This run uses the ASAP7 PDK with modified .lib files. The gates' delay, capacitance and power values were changed, so the results differ from those of the original ASAP7. The other PDK files (.lef, .gds, wire RC) are unchanged.

**src/rtl/sram_ctrl_pkg.sv**
```systemverilog
// -----------------------------------------------------------------------------
// sram_ctrl_pkg
// Shared types and constants for the SRAM arbiter/controller slice.
//   - sram_state_e : controller FSM states (IDLE, SETUP, ACCESS, HOLD)
//   - SRAM_*_DEF   : default address/data width and wait-state count
//   - WAIT_CNT_W   : width of the ACCESS-phase wait down-counter
// -----------------------------------------------------------------------------
`timescale 1ns/1ps
package sram_ctrl_pkg;

    localparam int SRAM_AW_DEF   = 12;
    localparam int SRAM_DW_DEF   = 8;
    localparam int SRAM_WAIT_DEF = 2;
    localparam int WAIT_CNT_W    = 4;

    typedef enum logic [1:0] {
        IDLE   = 2'd0,
        SETUP  = 2'd1,
        ACCESS = 2'd2,
        HOLD   = 2'd3
    } sram_state_e;

endpackage

```
**src/rtl/sram_arbiter_ctrl_if.sv**
```systemverilog
// -----------------------------------------------------------------------------
// sram_arbiter_ctrl_if
// One requester port of the SRAM controller.
//   req    : request, held by the requester until ack
//   we     : 1 = write, 0 = read (valid with req)
//   addr   : access address
//   wdata  : write data
//   ack    : one-cycle pulse, request accepted and inputs latched
//   rvalid : one-cycle pulse, rdata valid (reads only)
//   rdata  : read data, held until the next read on this port
// Modports: master = requester side, slave = controller side.
// -----------------------------------------------------------------------------
`timescale 1ns/1ps
interface sram_arbiter_ctrl_if
    import sram_ctrl_pkg::*;
#(
    parameter int AW = SRAM_AW_DEF,
    parameter int DW = SRAM_DW_DEF
);
    logic          req;
    logic          we;
    logic [AW-1:0] addr;
    logic [DW-1:0] wdata;
    logic          ack;
    logic          rvalid;
    logic [DW-1:0] rdata;

    modport master (output req, we, addr, wdata, input  ack, rvalid, rdata);
    modport slave  (input  req, we, addr, wdata, output ack, rvalid, rdata);
endinterface

```
**src/rtl/sram_arb2.sv**
```systemverilog
// -----------------------------------------------------------------------------
// sram_arb2
// Two-way arbiter for the SRAM controller.
//   clk, rst_n : clock, asynchronous active-low reset
//   req[1:0]   : pending requests (bit N = port N)
//   advance    : strobe, the current grant is being taken this cycle
//   grant[1:0] : one-hot grant, combinational from req (and pointer)
// Build option SRAM_ARB_ROUND_ROBIN_EN: round-robin with a 1-bit pointer that
// names the port after the last winner. Default build: fixed priority, port 0
// wins ties, and no pointer register exists.
// -----------------------------------------------------------------------------
`timescale 1ns/1ps
module sram_arb2 (
    input  logic       clk,
    input  logic       rst_n,
    input  logic [1:0] req,
    input  logic       advance,
    output logic [1:0] grant
);

`ifdef SRAM_ARB_ROUND_ROBIN_EN
    logic ptr_reg;

    // After port 0 wins the pointer moves to 1, after port 1 back to 0,
    // which is exactly grant[0].
    always_ff @(posedge clk or negedge rst_n) begin
        if (!rst_n) begin
            ptr_reg <= 1'b0;
        end else if (advance && (|grant)) begin
            ptr_reg <= grant[0];
        end
    end

    always_comb begin
        grant = req;
        if (req == 2'b11) begin
            grant          = 2'b00;
            grant[ptr_reg] = 1'b1;
        end
    end
`else
    assign grant = {req[1] & ~req[0], req[0]};

    // Clock, reset and advance only matter for the round-robin pointer.
    logic unused_ok;
    assign unused_ok = &{1'b0, clk, rst_n, advance};
`endif

endmodule

```
**src/rtl/sram_arbiter_ctrl.sv**
```systemverilog
// -----------------------------------------------------------------------------
// sram_arbiter_ctrl
// Shares an external asynchronous SRAM between two requesters. Sequences
// CSB/WRB/address/data through IDLE -> SETUP -> ACCESS (WAIT_CYCLES) -> HOLD
// and returns read data. The bidirectional data bus is split into o/oe/i; the
// tristate buffer lives in the chip top level.
// Parameters: AW (address width), DW (data width), WAIT_CYCLES (1..15).
// Ports:
//   clk, rst_n    : clock, asynchronous active-low reset
//   p0, p1        : requester ports (sram_arbiter_ctrl_if.slave)
//   sram_csb      : active-low chip select (registered)
//   sram_wrb      : active-low write strobe (registered)
//   sram_abus     : address (registered)
//   sram_dbus_o   : write data (registered)
//   sram_dbus_oe  : 1 = FPGA drives the data bus (registered)
//   sram_dbus_i   : data bus input, sampled on the edge leaving ACCESS
// Build option SRAM_ARB_ROUND_ROBIN_EN selects round-robin arbitration in
// sram_arb2; otherwise port 0 has fixed priority.
// -----------------------------------------------------------------------------
`timescale 1ns/1ps
module sram_arbiter_ctrl
    import sram_ctrl_pkg::*;
#(
    parameter int AW          = SRAM_AW_DEF,
    parameter int DW          = SRAM_DW_DEF,
    parameter int WAIT_CYCLES = SRAM_WAIT_DEF
) (
    input  logic                      clk,
    input  logic                      rst_n,
    sram_arbiter_ctrl_if.slave        p0,
    sram_arbiter_ctrl_if.slave        p1,
    output logic                      sram_csb,
    output logic                      sram_wrb,
    output logic [AW-1:0]             sram_abus,
    output logic [DW-1:0]             sram_dbus_o,
    output logic                      sram_dbus_oe,
    input  logic [DW-1:0]             sram_dbus_i
);

    // Counter is loaded with WAIT_CYCLES-1 so ACCESS lasts WAIT_CYCLES cycles.
    localparam logic [WAIT_CNT_W-1:0] WAIT_LOAD = WAIT_CNT_W'(WAIT_CYCLES - 1);

    sram_state_e           state_reg, state_next;
    logic [WAIT_CNT_W-1:0] wait_cnt_reg, wait_cnt_next;
    logic                  sel_reg, sel_next;
    logic                  we_reg, we_next;
    logic                  csb_reg, csb_next;
    logic                  wrb_reg, wrb_next;
    logic                  oe_reg, oe_next;
    logic [AW-1:0]         abus_reg, abus_next;
    logic [DW-1:0]         dbus_o_reg, dbus_o_next;
    logic [1:0]            ack_reg, ack_next;
    logic [1:0]            rvalid_reg, rvalid_next;
    logic [DW-1:0]         rdata_reg [2];
    logic                  capture;

    logic [1:0]            req;
    logic [1:0]            grant;
    logic                  arb_advance;

    assign req         = {p1.req, p0.req};
    assign arb_advance = (state_reg == IDLE) && (|req);

    sram_arb2 u_arb (
        .clk     (clk),
        .rst_n   (rst_n),
        .req     (req),
        .advance (arb_advance),
        .grant   (grant)
    );

    // Next-state and next-output logic. All SRAM pins are decoded from the
    // next state and registered, so nothing reaches the pins combinationally.
    always_comb begin
        state_next    = state_reg;
        wait_cnt_next = wait_cnt_reg;
        sel_next      = sel_reg;
        we_next       = we_reg;
        abus_next     = abus_reg;
        dbus_o_next   = dbus_o_reg;
        ack_next      = 2'b00;
        rvalid_next   = 2'b00;
        capture       = 1'b0;

        case (state_reg)
            IDLE: begin
                if (|req) begin
                    state_next  = SETUP;
                    sel_next    = grant[1];
                    we_next     = grant[1] ? p1.we    : p0.we;
                    abus_next   = grant[1] ? p1.addr  : p0.addr;
                    dbus_o_next = grant[1] ? p1.wdata : p0.wdata;
                    ack_next    = grant;
                end
            end
            SETUP: begin
                state_next    = ACCESS;
                wait_cnt_next = WAIT_LOAD;
            end
            ACCESS: begin
                if (wait_cnt_reg == '0) begin
                    state_next = HOLD;
                    if (!we_reg) begin
                        capture              = 1'b1;
                        rvalid_next[sel_reg] = 1'b1;
                    end
                end else begin
                    wait_cnt_next = wait_cnt_reg - 1'b1;
                end
            end
            HOLD: begin
                state_next = IDLE;
            end
            default: begin
                state_next = IDLE;
            end
        endcase

        csb_next = 1'b1;
        wrb_next = 1'b1;
        oe_next  = 1'b0;
        case (state_next)
            SETUP: begin
                csb_next = 1'b0;
            end
            ACCESS: begin
                csb_next = 1'b0;
                wrb_next = ~we_next;
                oe_next  = we_next;
            end
            HOLD: begin
                // WRB rises entering HOLD; data stays driven one more cycle.
                csb_next = 1'b0;
                oe_next  = we_next;
            end
            default: begin
                csb_next = 1'b1;
            end
        endcase
    end

    always_ff @(posedge clk or negedge rst_n) begin
        if (!rst_n) begin
            state_reg    <= IDLE;
            wait_cnt_reg <= '0;
            sel_reg      <= 1'b0;
            we_reg       <= 1'b0;
            csb_reg      <= 1'b1;
            wrb_reg      <= 1'b1;
            oe_reg       <= 1'b0;
            abus_reg     <= '0;
            dbus_o_reg   <= '0;
            ack_reg      <= 2'b00;
            rvalid_reg   <= 2'b00;
        end else begin
            state_reg    <= state_next;
            wait_cnt_reg <= wait_cnt_next;
            sel_reg      <= sel_next;
            we_reg       <= we_next;
            csb_reg      <= csb_next;
            wrb_reg      <= wrb_next;
            oe_reg       <= oe_next;
            abus_reg     <= abus_next;
            dbus_o_reg   <= dbus_o_next;
            ack_reg      <= ack_next;
            rvalid_reg   <= rvalid_next;
        end
    end

    // Per-port read data holding registers.
    generate
        for (genvar gi = 0; gi < 2; gi++) begin : g_rdata
            always_ff @(posedge clk or negedge rst_n) begin
                if (!rst_n) begin
                    rdata_reg[gi] <= '0;
                end else if (capture && (sel_reg == 1'(gi))) begin
                    rdata_reg[gi] <= sram_dbus_i;
                end
            end
        end
    endgenerate

    assign sram_csb     = csb_reg;
    assign sram_wrb     = wrb_reg;
    assign sram_dbus_oe = oe_reg;
    assign sram_abus    = abus_reg;
    assign sram_dbus_o  = dbus_o_reg;

    assign p0.ack    = ack_reg[0];
    assign p1.ack    = ack_reg[1];
    assign p0.rvalid = rvalid_reg[0];
    assign p1.rvalid = rvalid_reg[1];
    assign p0.rdata  = rdata_reg[0];
    assign p1.rdata  = rdata_reg[1];

endmodule

```
**src/flat_wrapper.sv**
```systemverilog
// flat-port wrapper written by rule: the top's interface ports become plain ports
module sram_arbiter_ctrl_flat import sram_ctrl_pkg::*;
#(
    parameter int AW          = SRAM_AW_DEF,
    parameter int DW          = SRAM_DW_DEF,
    parameter int WAIT_CYCLES = SRAM_WAIT_DEF
)
  (clk, rst_n, sram_csb, sram_wrb, sram_abus, sram_dbus_o, sram_dbus_oe, sram_dbus_i, p0_req, p0_we, p0_addr, p0_wdata, p0_ack, p0_rvalid, p0_rdata, p1_req, p1_we, p1_addr, p1_wdata, p1_ack, p1_rvalid, p1_rdata);
  sram_arbiter_ctrl_if #(.AW(AW), .DW(DW)) p0_i ();
  sram_arbiter_ctrl_if #(.AW(AW), .DW(DW)) p1_i ();
  input  logic clk;
  input  logic rst_n;
  output logic sram_csb;
  output logic sram_wrb;
  output logic [AW-1:0] sram_abus;
  output logic [DW-1:0] sram_dbus_o;
  output logic sram_dbus_oe;
  input  logic [DW-1:0] sram_dbus_i;
  input wire logic [$bits(p0_i.req)-1:0] p0_req;
  input wire logic [$bits(p0_i.we)-1:0] p0_we;
  input wire logic [$bits(p0_i.addr)-1:0] p0_addr;
  input wire logic [$bits(p0_i.wdata)-1:0] p0_wdata;
  output wire logic [$bits(p0_i.ack)-1:0] p0_ack;
  output wire logic [$bits(p0_i.rvalid)-1:0] p0_rvalid;
  output wire logic [$bits(p0_i.rdata)-1:0] p0_rdata;
  input wire logic [$bits(p1_i.req)-1:0] p1_req;
  input wire logic [$bits(p1_i.we)-1:0] p1_we;
  input wire logic [$bits(p1_i.addr)-1:0] p1_addr;
  input wire logic [$bits(p1_i.wdata)-1:0] p1_wdata;
  output wire logic [$bits(p1_i.ack)-1:0] p1_ack;
  output wire logic [$bits(p1_i.rvalid)-1:0] p1_rvalid;
  output wire logic [$bits(p1_i.rdata)-1:0] p1_rdata;
  assign p0_i.req = p0_req;
  assign p0_i.we = p0_we;
  assign p0_i.addr = p0_addr;
  assign p0_i.wdata = p0_wdata;
  assign p0_ack = p0_i.ack;
  assign p0_rvalid = p0_i.rvalid;
  assign p0_rdata = p0_i.rdata;
  assign p1_i.req = p1_req;
  assign p1_i.we = p1_we;
  assign p1_i.addr = p1_addr;
  assign p1_i.wdata = p1_wdata;
  assign p1_ack = p1_i.ack;
  assign p1_rvalid = p1_i.rvalid;
  assign p1_rdata = p1_i.rdata;
  sram_arbiter_ctrl #(.AW(AW), .DW(DW), .WAIT_CYCLES(WAIT_CYCLES)) u_core (.clk(clk), .rst_n(rst_n), .p0(p0_i), .p1(p1_i), .sram_csb(sram_csb), .sram_wrb(sram_wrb), .sram_abus(sram_abus), .sram_dbus_o(sram_dbus_o), .sram_dbus_oe(sram_dbus_oe), .sram_dbus_i(sram_dbus_i));
endmodule
```
**config.mk**
```make
export PLATFORM = asap7
export DESIGN_NAME = sram_arbiter_ctrl_flat
export DESIGN_NICKNAME = d
export VERILOG_FILES = /design/src/rtl/sram_ctrl_pkg.sv /design/src/rtl/sram_arbiter_ctrl_if.sv /design/src/rtl/sram_arb2.sv /design/src/rtl/sram_arbiter_ctrl.sv /design/src/flat_wrapper.sv
export SDC_FILE = /design/constraint.sdc
export NUM_CORES = 1
export LEC_CHECK = 0
export BUFFER_PORTS_ARGS = -buffer_cell BUFx4_ASAP7_75t_R
export CORE_ASPECT_RATIO = 0.5
export CORE_MARGIN = 2
export CORE_UTILIZATION = 45
export CORNER = TC
export CTS_BUF_LIST = BUFx2_ASAP7_75t_R BUFx4_ASAP7_75t_R BUFx8_ASAP7_75t_R
export CTS_CLUSTER_DIAMETER = 25
export DETAILED_ROUTE_END_ITERATION = 8
export GPL_ROUTABILITY_DRIVEN = 0
export HOLD_SLACK_MARGIN = 6.0
export PLACE_DENSITY_LB_ADDON = 0.3
export SYNTH_ARGS = -nofsm -noshare
export SYNTH_HDL_FRONTEND = slang
export SYNTH_SLANG_ARGS = --single-unit
export TC_NLDM_LIB_FILES = /design/modified/asap7sc7p5t_AO_RVT_TT_nldm_211120.lib /design/modified/asap7sc7p5t_INVBUF_RVT_TT_nldm_220122.lib /design/modified/asap7sc7p5t_OA_RVT_TT_nldm_211120.lib /design/modified/asap7sc7p5t_SIMPLE_RVT_TT_nldm_211120.lib /design/modified/asap7sc7p5t_SEQ_RVT_TT_nldm_220123.lib
```
**constraint.sdc**
```tcl
# times in ps, capacitances in fF
create_clock -name clk -period 380 [get_ports clk]
set_input_delay 76 -clock clk [delete_from_list [all_inputs] [get_ports clk]]
set_output_delay 76 -clock clk [all_outputs]
set_load 2 [all_outputs]
```
**asap7_excerpts/config.mk**
```make
# From asap7/config.mk (excerpt)
# The design's config.mk overrides what is set with ?=.
export DONT_USE_CELLS          = *x1p*_ASAP7* *xp*_ASAP7*
export DONT_USE_CELLS          += SDF* ICG*
export IO_PLACER_H             ?= M4
export IO_PLACER_V             ?= M5
export MIN_ROUTING_LAYER       ?= M2
export MIN_CLK_ROUTING_LAYER   ?= M4
export MAX_ROUTING_LAYER       ?= M7
```
**asap7_excerpts/tech.lef**
```lef
# From asap7/lef/asap7_tech_1x_201209.lef (excerpt)
LAYER M1
  TYPE ROUTING ;
  DIRECTION VERTICAL ;
  PITCH 0.036 ;
  WIDTH 0.018 ;
END M1
LAYER M2
  TYPE ROUTING ;
  DIRECTION HORIZONTAL ;
  WIDTH 0.018 ;
  PITCH 0.045 0.036 ;
END M2
LAYER M3
  TYPE ROUTING ;
  DIRECTION VERTICAL ;
  PITCH 0.036 ;
  WIDTH 0.018 ;
END M3
LAYER M4
  TYPE ROUTING ;
  DIRECTION HORIZONTAL ;
  PITCH 0.048 ;
  WIDTH 0.024 ;
END M4
LAYER M5
  TYPE ROUTING ;
  DIRECTION VERTICAL ;
  PITCH 0.048 ;
  WIDTH 0.024 ;
END M5
LAYER M6
  TYPE ROUTING ;
  DIRECTION HORIZONTAL ;
  PITCH 0.064 ;
  WIDTH 0.032 ;
END M6
LAYER M7
  TYPE ROUTING ;
  DIRECTION VERTICAL ;
  PITCH 0.064 ;
  WIDTH 0.032 ;
  TYPE ROUTING ;
  DIRECTION VERTICAL ;
END M7
# From asap7/lef/asap7sc7p5t_28_R_1x_220121a.lef (excerpt)
SITE asap7sc7p5t
  CLASS CORE ;
  SIZE 0.054 BY 0.270 ;
END asap7sc7p5t
```
**asap7_excerpts/setRC.tcl**
```tcl
# From asap7/setRC.tcl (excerpt)
# kohm/um and fF/um, for estimates until the routed wires are extracted.
set_layer_rc -layer M2 -resistance 4.62311E-02 -capacitance 1.84542E-01
set_layer_rc -layer M3 -resistance 3.63251E-02 -capacitance 1.53955E-01
set_layer_rc -layer M4 -resistance 2.03083E-02 -capacitance 1.89434E-01
set_layer_rc -layer M5 -resistance 1.93005E-02 -capacitance 1.71593E-01
set_layer_rc -layer M6 -resistance 1.18619E-02 -capacitance 1.76146E-01
set_layer_rc -layer M7 -resistance 1.25311E-02 -capacitance 1.47030E-01
set_wire_rc -signal -resistance 3.23151E-02 -capacitance 1.73323E-01
set_wire_rc -clock -resistance 5.13971E-02 -capacitance 1.44549E-01
```
**asap7_excerpts/modified/cells.lib**
```liberty
/* Modified .lib (not the original ASAP7 values) */
/* Excerpt of the modified library that the flow read. Cells: for some kinds of gate, the type with
   the most total area after synthesis. Some cells of the worst setup path after synthesis are
   included. Delay tables are given for some arcs of that path, cut to the rows and columns near its
   slews and loads. The other tables are samples, cut to their first index points. All files have
   the units and conditions of the first. Everything else is left out. */
/* /design/modified/asap7sc7p5t_AO_RVT_TT_nldm_211120.lib (modified) */
library (asap7sc7p5t_AO_RVT_TT_nldm_211120) {
  delay_model : table_lookup;
  capacitive_load_unit (1,ff);
  leakage_power_unit : "1pW";
  time_unit : "1ps";
  voltage_unit : "1V";
  input_threshold_pct_fall : 50;
  input_threshold_pct_rise : 50;
  nom_voltage : 0.7;
  output_threshold_pct_fall : 50;
  output_threshold_pct_rise : 50;
  slew_lower_threshold_pct_fall : 10;
  slew_lower_threshold_pct_rise : 10;
  slew_upper_threshold_pct_fall : 90;
  slew_upper_threshold_pct_rise : 90;
  lu_table_template (delay_template_7x7_x1) {
    variable_1 : input_net_transition;
    variable_2 : total_output_net_capacitance;
  }
  cell (AO21x1_ASAP7_75t_R) {
    area : 0.08748;
    leakage_power () {
      value : 304.546;
    }
    pin (Y) {
      direction : output;
      function : "(A1 * A2) + (B)";
      timing () {
        related_pin : "A2";
        timing_sense : positive_unate;
        timing_type : combinational;
        cell_rise (delay_template_7x7_x1) {
          index_1 ("5, 10, 20");
          index_2 ("0.72, 1.44, 2.88");
          values ( \
            "25.3737, 30.3587, 39.4228", \
            "27.6771, 32.6519, 41.7219", \
            "32.0469, 37.0036, 46.1127" \
          );
        }
      }
    }
    pin (A1) {
      direction : input;
      capacitance : 0.400338;
      rise_capacitance : 0.400338;
      fall_capacitance : 0.394185;
    }
    pin (A2) {
      direction : input;
      capacitance : 0.410414;
      rise_capacitance : 0.410414;
      fall_capacitance : 0.410119;
    }
    pin (B) {
      direction : input;
      capacitance : 0.410931;
      rise_capacitance : 0.406447;
      fall_capacitance : 0.410931;
    }
  }
}
/* /design/modified/asap7sc7p5t_INVBUF_RVT_TT_nldm_220122.lib (modified) */
library (asap7sc7p5t_INVBUF_RVT_TT_nldm_211120) {
  lu_table_template (delay_template_7x7_x1) {
    variable_1 : input_net_transition;
    variable_2 : total_output_net_capacitance;
  }
  cell (BUFx12f_ASAP7_75t_R) {
    area : 0.26244;
    pin (Y) {
      direction : output;
      function : "A";
      timing () {
        related_pin : "A";
        timing_sense : positive_unate;
        timing_type : combinational;
        cell_rise (delay_template_7x7_x1) {
          index_1 ("20, 40, 80");
          index_2 ("5.76, 11.52");
          values ( \
            "28.0697, 31.647", \
            "34.8362, 38.5063", \
            "44.1365, 47.9597" \
          );
        }
      }
    }
    pin (A) {
      direction : input;
      capacitance : 2.22574;
      rise_capacitance : 2.22574;
      fall_capacitance : 2.22434;
    }
  }
  cell (BUFx2_ASAP7_75t_R) {
    area : 0.0729;
    leakage_power () {
      value : 332.879;
    }
    pin (Y) {
      direction : output;
      function : "A";
    }
    pin (A) {
      direction : input;
      capacitance : 0.507565;
      rise_capacitance : 0.507565;
      fall_capacitance : 0.507518;
    }
  }
  cell (BUFx3_ASAP7_75t_R) {
    area : 0.08748;
    pin (Y) {
      direction : output;
      function : "A";
      timing () {
        related_pin : "A";
        timing_sense : positive_unate;
        timing_type : combinational;
        cell_rise (delay_template_7x7_x1) {
          index_1 ("10, 20");
          index_2 ("1.44, 2.88");
          values ( \
            "23.7801, 27.1093", \
            "28.355, 31.6511" \
          );
        }
      }
    }
    pin (A) {
      direction : input;
      capacitance : 0.59811;
      rise_capacitance : 0.59811;
      fall_capacitance : 0.598088;
    }
  }
  cell (INVx1_ASAP7_75t_R) {
    area : 0.04374;
    leakage_power () {
      value : 94.6438;
    }
    pin (Y) {
      direction : output;
      function : "!A";
      timing () {
        related_pin : "A";
        timing_sense : negative_unate;
        timing_type : combinational;
        cell_rise (delay_template_7x7_x1) {
          index_1 ("5, 10, 20");
          index_2 ("0.72, 1.44, 2.88");
          values ( \
            "8.91022, 12.6952, 20.0924", \
            "11.2222, 14.9845, 22.3336", \
            "14.9552, 19.6965, 27.3023" \
          );
        }
      }
    }
    pin (A) {
      direction : input;
      capacitance : 0.483544;
      rise_capacitance : 0.483544;
      fall_capacitance : 0.483325;
    }
  }
}
/* /design/modified/asap7sc7p5t_OA_RVT_TT_nldm_211120.lib (modified) */
library (asap7sc7p5t_OA_RVT_TT_nldm_211120) {
  lu_table_template (delay_template_7x7_x1) {
    variable_1 : input_net_transition;
    variable_2 : total_output_net_capacitance;
  }
  power_lut_template (power_template_7x7_x1) {
    variable_1 : input_transition_time;
    variable_2 : total_output_net_capacitance;
  }
  cell (OA21x2_ASAP7_75t_R) {
    area : 0.10206;
    leakage_power () {
      value : 208.052;
    }
    pin (Y) {
      direction : output;
      function : "(A1 * B) + (A2 * B)";
      timing () {
        related_pin : "A1";
        timing_sense : positive_unate;
        timing_type : combinational;
        cell_rise (delay_template_7x7_x1) {
          index_1 ("5, 10");
          index_2 ("1.44, 2.88");
          values ( \
            "24.1901, 28.4196", \
            "25.9343, 30.1609" \
          );
        }
      }
      internal_power () {
        related_pin : "B";
        when : "(!A1 * A2)";
        rise_power (power_template_7x7_x1) {
          index_1 ("5, 10");
          index_2 ("1.44, 2.88, 5.76");
          values ( \
            "0.168199, 0.176327, 0.184574", \
            "0.164614, 0.172497, 0.180954" \
          );
        }
      }
    }
    pin (A1) {
      direction : input;
      capacitance : 0.52695;
      rise_capacitance : 0.519788;
      fall_capacitance : 0.52695;
    }
    pin (A2) {
      direction : input;
      capacitance : 0.555646;
      rise_capacitance : 0.554728;
      fall_capacitance : 0.555646;
    }
    pin (B) {
      direction : input;
      capacitance : 0.544021;
      rise_capacitance : 0.544021;
      fall_capacitance : 0.536855;
    }
  }
}
/* /design/modified/asap7sc7p5t_SIMPLE_RVT_TT_nldm_211120.lib (modified) */
library (asap7sc7p5t_SIMPLE_RVT_TT_nldm_211120) {
  lu_table_template (delay_template_7x7_x1) {
    variable_1 : input_net_transition;
    variable_2 : total_output_net_capacitance;
  }
  power_lut_template (power_template_7x7_x1) {
    variable_1 : input_transition_time;
    variable_2 : total_output_net_capacitance;
  }
  cell (AND3x1_ASAP7_75t_R) {
    area : 0.08748;
    leakage_power () {
      value : 224.695;
    }
    pin (Y) {
      direction : output;
      function : "(A * B * C)";
    }
    pin (A) {
      direction : input;
      capacitance : 0.524882;
      rise_capacitance : 0.524301;
      fall_capacitance : 0.524882;
    }
    pin (B) {
      direction : input;
      capacitance : 0.492183;
      rise_capacitance : 0.492183;
      fall_capacitance : 0.48158;
    }
    pin (C) {
      direction : input;
      capacitance : 0.491538;
      rise_capacitance : 0.491538;
      fall_capacitance : 0.479957;
    }
  }
  cell (AND4x2_ASAP7_75t_R) {
    area : 0.11664;
    pin (Y) {
      direction : output;
      function : "(A * B * C * D)";
      timing () {
        related_pin : "B";
        timing_sense : positive_unate;
        timing_type : combinational;
        cell_rise (delay_template_7x7_x1) {
          index_1 ("20, 40");
          index_2 ("1.44, 2.88, 5.76");
          values ( \
            "59.3453, 66.8346, 78.9596", \
            "66.8942, 74.3643, 86.3856" \
          );
        }
      }
    }
    pin (A) {
      direction : input;
      capacitance : 0.528751;
      rise_capacitance : 0.527889;
      fall_capacitance : 0.528751;
    }
    pin (B) {
      direction : input;
      capacitance : 0.490528;
      rise_capacitance : 0.490528;
      fall_capacitance : 0.480798;
    }
    pin (C) {
      direction : input;
      capacitance : 0.488328;
      rise_capacitance : 0.488328;
      fall_capacitance : 0.477426;
    }
    pin (D) {
      direction : input;
      capacitance : 0.503576;
      rise_capacitance : 0.503576;
      fall_capacitance : 0.492284;
    }
  }
  cell (AND5x2_ASAP7_75t_R) {
    area : 0.2916;
    pin (Y) {
      direction : output;
      function : "(A * B * C * D * E)";
      timing () {
        related_pin : "E";
        timing_sense : positive_unate;
        timing_type : combinational;
        cell_rise (delay_template_7x7_x1) {
          index_1 ("20, 40, 80");
          index_2 ("5.76, 11.52");
          values ( \
            "83.2799, 104.018", \
            "88.0577, 108.784", \
            "95.028, 115.972" \
          );
        }
      }
    }
    pin (A) {
      direction : input;
      capacitance : 0.887699;
      rise_capacitance : 0.882488;
      fall_capacitance : 0.887699;
    }
    pin (B) {
      direction : input;
      capacitance : 0.844584;
      rise_capacitance : 0.844584;
      fall_capacitance : 0.8142;
    }
    pin (C) {
      direction : input;
      capacitance : 0.870258;
      rise_capacitance : 0.870258;
      fall_capacitance : 0.839288;
    }
    pin (D) {
      direction : input;
      capacitance : 0.84338;
      rise_capacitance : 0.84338;
      fall_capacitance : 0.806945;
    }
    pin (E) {
      direction : input;
      capacitance : 0.832091;
      rise_capacitance : 0.832091;
      fall_capacitance : 0.797082;
    }
  }
  cell (MAJx2_ASAP7_75t_R) {
    area : 0.13122;
    leakage_power () {
      value : 363.786;
    }
    pin (Y) {
      direction : output;
      function : "(A * B) + (A * C) + (B * C)";
      timing () {
        related_pin : "A";
        timing_sense : positive_unate;
        timing_type : combinational;
        cell_rise (delay_template_7x7_x1) {
          index_1 ("5, 10, 20");
          index_2 ("1.44, 2.88, 5.76");
          values ( \
            "21.5884, 25.4192, 31.9236", \
            "23.058, 26.8812, 33.3853", \
            "26.2804, 30.0887, 36.592" \
          );
        }
      }
    }
    pin (A) {
      direction : input;
      capacitance : 0.549809;
      rise_capacitance : 0.549474;
      fall_capacitance : 0.549809;
    }
    pin (B) {
      direction : input;
      capacitance : 1.03749;
      rise_capacitance : 1.02927;
      fall_capacitance : 1.03749;
    }
    pin (C) {
      direction : input;
      capacitance : 0.882289;
      rise_capacitance : 0.882289;
      fall_capacitance : 0.881524;
    }
  }
  cell (NAND2x1_ASAP7_75t_R) {
    area : 0.08748;
    leakage_power () {
      value : 114.044;
    }
    pin (Y) {
      direction : output;
      function : "(!A) + (!B)";
      timing () {
        related_pin : "A";
        timing_sense : negative_unate;
        timing_type : combinational;
        cell_rise (delay_template_7x7_x1) {
          index_1 ("5, 10, 20");
          index_2 ("0.72, 1.44, 2.88");
          values ( \
            "13.9053, 17.8773, 25.6246", \
            "16.2039, 20.3064, 28.0277", \
            "21.1059, 25.131, 32.9481" \
          );
        }
      }
      internal_power () {
        related_pin : "B";
        rise_power (power_template_7x7_x1) {
          index_1 ("5, 10");
          index_2 ("0.72, 1.44");
          values ( \
            "0.127971, 0.133061", \
            "0.122936, 0.126925" \
          );
        }
      }
    }
    pin (A) {
      direction : input;
      capacitance : 0.960478;
      rise_capacitance : 0.960478;
      fall_capacitance : 0.925352;
    }
    pin (B) {
      direction : input;
      capacitance : 0.960621;
      rise_capacitance : 0.959178;
      fall_capacitance : 0.960621;
    }
  }
  cell (NOR2x1_ASAP7_75t_R) {
    area : 0.08748;
    leakage_power () {
      value : 116.529;
    }
    pin (Y) {
      direction : output;
      function : "(!A * !B)";
      timing () {
        related_pin : "A";
        timing_sense : negative_unate;
        timing_type : combinational;
        cell_rise (delay_template_7x7_x1) {
          index_1 ("5, 10, 20");
          index_2 ("0.72, 1.44, 2.88");
          values ( \
            "9.8759, 12.8614, 18.7428", \
            "11.4759, 14.4849, 20.3969", \
            "14.0162, 17.3645, 23.3082" \
          );
        }
      }
    }
    pin (A) {
      direction : input;
      capacitance : 0.911238;
      rise_capacitance : 0.877006;
      fall_capacitance : 0.911238;
    }
    pin (B) {
      direction : input;
      capacitance : 0.925634;
      rise_capacitance : 0.925634;
      fall_capacitance : 0.923386;
    }
  }
  cell (OR2x2_ASAP7_75t_R) {
    area : 0.08748;
    leakage_power () {
      value : 294.365;
    }
    pin (Y) {
      direction : output;
      function : "(A) + (B)";
      timing () {
        related_pin : "A";
        timing_sense : positive_unate;
        timing_type : combinational;
        cell_rise (delay_template_7x7_x1) {
          index_1 ("5, 10, 20");
          index_2 ("1.44, 2.88, 5.76");
          values ( \
            "16.0735, 19.0044, 24.2474", \
            "17.6061, 20.5508, 25.7962", \
            "20.5315, 23.4382, 28.6814" \
          );
        }
      }
    }
    pin (A) {
      direction : input;
      capacitance : 0.486448;
      rise_capacitance : 0.47564;
      fall_capacitance : 0.486448;
    }
    pin (B) {
      direction : input;
      capacitance : 0.499933;
      rise_capacitance : 0.499933;
      fall_capacitance : 0.498777;
    }
  }
  cell (TIEHIx1_ASAP7_75t_R) {
    area : 0.04374;
    leakage_power () {
      value : 1.0522;
    }
    pin (H) {
      direction : output;
      function : "1";
    }
  }
  cell (XNOR2x2_ASAP7_75t_R) {
    area : 0.16038;
    leakage_power () {
      value : 416.305;
    }
    pin (Y) {
      direction : output;
      function : "(A * B) + (!A * !B)";
      timing () {
        related_pin : "A";
        timing_sense : positive_unate;
        timing_type : combinational;
        when : "B";
        cell_rise (delay_template_7x7_x1) {
          index_1 ("5, 10");
          index_2 ("1.44, 2.88, 5.76");
          values ( \
            "27.7067, 32.3826, 40.4126", \
            "29.1675, 33.8428, 41.8744" \
          );
        }
      }
    }
    pin (A) {
      direction : input;
      capacitance : 0.797577;
      rise_capacitance : 0.794082;
      fall_capacitance : 0.797577;
    }
    pin (B) {
      direction : input;
      capacitance : 0.771085;
      rise_capacitance : 0.771085;
      fall_capacitance : 0.685331;
    }
  }
}
/* /design/modified/asap7sc7p5t_SEQ_RVT_TT_nldm_220123.lib (modified) */
library (asap7sc7p5t_SEQ_RVT_TT_nldm_220123) {
  lu_table_template (delay_template_7x7) {
    variable_1 : input_net_transition;
    variable_2 : total_output_net_capacitance;
  }
  power_lut_template (passive_power_template_7x1) {
    variable_1 : input_transition_time;
  }
  cell (DFFASRHQNx1_ASAP7_75t_R) {
    area : 0.37908;
    leakage_power () {
      value : 605.966;
    }
    pin (QN) {
      direction : output;
      function : "IQN";
      timing () {
        related_pin : "CLK";
        timing_sense : non_unate;
        timing_type : rising_edge;
        cell_rise (delay_template_7x7) {
          index_1 ("5, 10, 20");
          index_2 ("1.44, 2.88, 5.76");
          values ( \
            "49.6959, 57.2014, 69.6157", \
            "51.2121, 58.7228, 71.1378", \
            "54.1801, 61.6826, 74.0934" \
          );
        }
      }
    }
    pin (CLK) {
      direction : input;
      capacitance : 0.41198;
      rise_capacitance : 0.41198;
      fall_capacitance : 0.410375;
      internal_power () {
        when : "(!D * !RESETN * !SETN * !QN)";
        rise_power (passive_power_template_7x1) {
          index_1 ("5, 10");
          values ( \
            "0.136177, 0.134695" \
          );
        }
      }
    }
    pin (D) {
      direction : input;
      capacitance : 0.499894;
      rise_capacitance : 0.499894;
      fall_capacitance : 0.497292;
    }
    pin (RESETN) {
      direction : input;
      capacitance : 0.658413;
      rise_capacitance : 0.658413;
      fall_capacitance : 0.656218;
    }
    pin (SETN) {
      direction : input;
      capacitance : 0.960711;
      rise_capacitance : 0.958744;
      fall_capacitance : 0.960711;
    }
    ff (IQN,IQNN) {
      clear : "!SETN";
      clocked_on : "CLK";
      next_state : "!D";
      preset : "!RESETN";
    }
  }
}
```
(results with the modified .lib)
=== Cells and area after synthesis, for the excerpt's cell types ===
{| class="wikitable"
|+ Cells by type
! cell type !! number !! area of all instances (um^2)
|-
| DFFASRHQNx1 || 51 || 19.333
|-
| NAND2x1 || 35 || 3.062
|-
| OA21x2 || 29 || 2.960
|-
| AO21x1 || 31 || 2.712
|-
| INVx1 || 52 || 2.274
|-
| AND3x1 || 23 || 2.012
|-
| BUFx2 || 18 || 1.312
|-
| NOR2x1 || 8 || 0.700
|-
| BUFx3 || 7 || 0.612
|-
| AND5x2 || 1 || 0.292
|-
| BUFx12f || 1 || 0.262
|-
| OR2x2 || 2 || 0.175
|-
| XNOR2x2 || 1 || 0.160
|-
| MAJx2 || 1 || 0.131
|-
| AND4x2 || 1 || 0.117
|-
| TIEHIx1 || 1 || 0.044
|-
| other types (11) || 17 || 1.852
|-
| all cells || 279 || 38.010
|}

=== Slew, load and delay along the worst setup path after synthesis ===
No wires, ideal clock.

* Kind: register -> register
* Launch clock arrival: 0.0 ps

{| class="wikitable"
|+ Arc by arc
! cell type !! pins !! edges !! input slew (ps) !! output load (fF) !! arc delay (ps)
|-
| DFFASRHQNx1 || CLK -> QN || rise -> rise || 0.0 || 3.02 || 56.3
|-
| AND4x2 || B -> Y || rise -> rise || 35.6 || 2.30 || 69.7
|-
| AND5x2 || E -> Y || rise -> rise || 33.1 || 8.71 || 97.0
|-
| BUFx12f || A -> Y || rise -> rise || 75.3 || 4.89 || 42.5
|-
| AO21x1 || A2 -> Y || rise -> rise || 15.4 || 0.60 || 29.2
|-
| BUFx3 || A -> Y || rise -> rise || 15.2 || 0.50 || 24.0
|}

* Data arrival time: 318.6 ps
* Required time: 363.4 ps
* Setup slack: 44.8 ps

(results with the modified .lib)
==> summary by stage <==
Timing
Setup slack closes at 42.9 ps. Setup violations remaining at the end of the flow were counted as 0. Setup repair after global routing left no endpoint under its margin. The worst pin sits at a relative slew slack of 47.5%. The total negative slack is 0 ps. The maximum operating frequency is 2.97 GHz. Final hold analysis gives a worst-case slack of 25.9 ps.

The worst-margin pin slew is 168 ps. The worst path in the final design needs a cycle of 337 ps, including I/O delays and setup. The fraction of the cycle the final worst path needs is 88.7%. The total count of hold-check failures in the final report is 0. The final max-slew violation count is 0. The final clock skew is 4.66 ps.

Synth
The adder and majority cell fraction of the synthesized area is 0.345%. The post-synthesis average cell area is 0.136 sq um. The top cell type by total area after synthesis is DFFASRHQNx1_ASAP7_75t_R. Summing the areas of all compound-gate instances in the mapped netlist gives 17.6% of the synthesized area.

After synthesis, the largest family of logic cells by area is simple AND/OR/NAND/NOR gates. The basic-gate share of the synthesized area counting and, or, nand and nor cells is 18.7%. The synthesized netlist contains 27 unique library cells.

Synthesis handed over a netlist of 279 instances. For this run, the number of Yosys warnings is 1. The count of state elements after synthesis is 51.

The sequential share of the synthesized area is 50.9%. The area share of the largest cell type after synthesis is 50.9%. The mapped netlist covers 38.0 sq um.

By area the synthesized netlist is led by DFFASRHQNx1_ASAP7_75t_R 51%, NAND2x1_ASAP7_75t_R 8.1%, OA21x2_ASAP7_75t_R 7.8%, AO21x1_ASAP7_75t_R 7.1%, INVx1_ASAP7_75t_R 6.0%. The xor and xnor fraction of the mapped netlist area is 0.422%.

Worst setup path
The delay of the slowest cell on the worst path is 74 ps. In this run the critical register-to-register path is launched from u_core.state_reg[0]. In this run the critical register-to-register path is captured at u_core.sram_csb.

Across all register-to-register paths, the minimum setup slack is 43 ps. The required time of the critical path is 446 ps. The path depth of the worst reg2reg path is 5. The category of the worst setup path capture point is a flop.

The worst endpoint data arrival time is 403 ps. STA classifies the critical path startpoint as a flop. The critical path is of the reg2reg type. The largest fanout on the critical path is 25. The signal on the critical path passes through BUFx3, AND2x2, NAND2x1, BUFx3, AND2x2. The largest individual stage delay along the critical path comes from the cell DFFASRHQNx1_ASAP7_75t_R.

Route
The first detailed-routing pass ran for 3 iterations. Summed over all layers, the routed wires come to 860 microns. After detailed routing, the number of vias per cell comes to 6.13. The final route contains 2815 vias. The number of DRC violations after detailed routing is 0. The detailed router finished its first iteration with 49 violations. The mean routed wirelength per cell is 1.87 microns. The remaining antenna violation count is 0.

Clocking
The maximum number of buffers from clock root to sink is 2. The clock root buffer master is BUFx4_ASAP7_75t_R. The total clock buffers created by CTS is 5. TritonCTS built the clock tree. Clock tree synthesis found a total of 51 sinks. Buffers inserted to repair hold after CTS numbered 0. The post-cts repair resize count is 0. The maximum level of the CTS H-tree is 2. The clock reaches the later pin of the worst-skew pair after 82 ps.

Clock-pin slew was measured on the worst setup and hold paths at 35 ps. The number of buffers added for setup after CTS is 0.

Power
The internal power component is 310 uW. For this design the total switching power over the nets is 271 uW. The leakage dissipation is 75.5 nW. The clock network fraction of design power is 10.3%. Summing internal, switching and leakage power gives 581 uW.

Power spread over the standard cell area amounts to 11500 nW/um^2. Sequential cells account for 31.0% of the total power. The largest voltage drop on the vdd net is 4270 uV. The share of total power in combinational logic is 58.7%. The share of total power consumed by net switching is 46.6%.

Job
Max-cap violations in this run came to 0.

GRT
The overflow left after global routing is 0. The first global-routing pass estimated 1340 microns of wire. Global routing used 5.85% of the available tracks. The pin count of the biggest net entering global routing is 52. The via count of the first global-routing pass is 2714.

Placed design
The count of buffers from port buffering is 96. The post-detailed-placement cell area is 49.7 sq um. Detailed placement ended at an HPWL of 695 microns.

At the placement stage, the worst setup path has a slack of 34.4 ps.

Final layout
Compared with the post-synthesis result, the final layout area differs by 32.5%. In the layout the commonest cells are 101 x BUFx4_ASAP7_75t_R, 54 x INVx1_ASAP7_75t_R, 51 x DFFASRHQNx1_ASAP7_75t_R, 51 x TIEHIx1_ASAP7_75t_R, 35 x NAND2x1_ASAP7_75t_R. The number of antenna diodes in the final layout is 0. The total number of nets in the final design is 466. The library cell used most frequently in the layout, excluding fill and tap cells, is BUFx4_ASAP7_75t_R.

The ratio of cells with drive above 1 in the final layout is 36.3%. The final cell area excluding filler cells is 50.3 sq um. The register with the most flip-flops in the layout has 12 of them.

Floorplanning
Measured along the x axis, the die boundary spans 17.0 microns. The initial standard-cell utilization of the core is 47.4%. In this run the vertical extent of the chip is 10.5 microns. The core region is 80.1 sq um. The number of core rows is 23. 97 I/O pins were placed. The area enclosed by the die boundary is 178 sq um.

Outcome
The flow ran to the end, and the final reports show no timing, DRC or antenna violations.

Worst hold path
The kind of path behind the tightest hold check is in2async.
## critical path: cells and delay by family, from the launching register on
family / cells / cell delay, ps
buffers and inverters: 2 / 117
flip-flops: 1 / 74
AND/OR/NAND/NOR: 3 / 127
## final cells by class
type	instances	area, sq um
Fill cell	434	29.8
Sequential cell	51	19.3
Multi-Input combinational cell	148	14.1
Timing Repair Buffer	102	10.3
Inverter	53	2.33
Tie cell	51	2.23
Tap cell	46	1.34
Clock buffer	5	0.510
Clock inverter	3	0.160
## cells in the mapped netlist
cell                     count
NOR2x1_ASAP7_75t_R           8
OR5x1_ASAP7_75t_R            1
OAI21x1_ASAP7_75t_R          2
AND4x1_ASAP7_75t_R           2
AOI21x1_ASAP7_75t_R          2
MAJx2_ASAP7_75t_R            1
OA21x2_ASAP7_75t_R          29
BUFx12f_ASAP7_75t_R          1
AND5x2_ASAP7_75t_R           1
BUFx3_ASAP7_75t_R            7
AO222x2_ASAP7_75t_R          1
OA211x2_ASAP7_75t_R          1
BUFx2_ASAP7_75t_R           18
INVx1_ASAP7_75t_R           52
OR2x2_ASAP7_75t_R            2
OR3x1_ASAP7_75t_R            2
NAND2x1_ASAP7_75t_R         35
XNOR2x2_ASAP7_75t_R          1
OA22x2_ASAP7_75t_R           1
DFFASRHQNx1_ASAP7_75t_R     51
AND4x2_ASAP7_75t_R           1
AO22x1_ASAP7_75t_R           1
AO21x1_ASAP7_75t_R          31
INVx2_ASAP7_75t_R            1
AND3x1_ASAP7_75t_R          23
AND2x2_ASAP7_75t_R           3
TIEHIx1_ASAP7_75t_R          1
## how the worst max path moves through the flow
stage | cells after the start | end | from | slack (ps)
3_5_place_dp | 6 | u_core.sram_dbus_o[2] | p0_req | 34
6_report | 5 | u_core.sram_csb | u_core.state_reg[0] | 43
2_1_floorplan | 5 | u_core.p1.rdata[1] | u_core.wait_cnt_reg[1] | 45
5_1_grt | 5 | u_core.sram_csb | u_core.state_reg[0] | 32
4_1_cts | 5 | u_core.sram_csb | u_core.state_reg[0] | 45
3_3_place_gp | 6 | u_core.sram_abus[10] | p0_req | 40
## metrics by stage
stage	utilization [%]	instances
final	62.8	459
after global routing	62.8	459
after CTS	62.8	459
after detailed placement	62.0	451
after global placement	62.0	451
after floorplan	-	329
## kinds of logic after synthesis
| kind of cell | Yosys count |
|---|---|
| xor+xnor | 1 |
| flops | 51 |
| fa+ha+maj | 1 |
| simple gates | 78 |
| buf+inv | 79 |
| other cells | 1 |
| compound gates | 68 |
## power by group through the flow
| stage | clock network (mW) | registers, mW | logic, mW |
|---|---|---|---|
| CTS | 0.0610 | 0.180 | 0.346 |
| detailed placement | 0 | 0.183 | 0.345 |
| finish | 0.0598 | 0.180 | 0.341 |
| global placement | 0 | 0.181 | 0.340 |
| global route | 0.0650 | 0.184 | 0.363 |
| floorplan | 0 | 0.171 | 0.264 |
## routing by layer
metal	global-route usage, %	up-vias	routed length (microns)
M4	3.17	68	96
M6	0	0	0
M1	-	1083	-
M7	0	-	0
M5	2.84	0	67
M3	11.8	198	421
M2	10.9	1466	274
(Power assumes the default switching activity.)
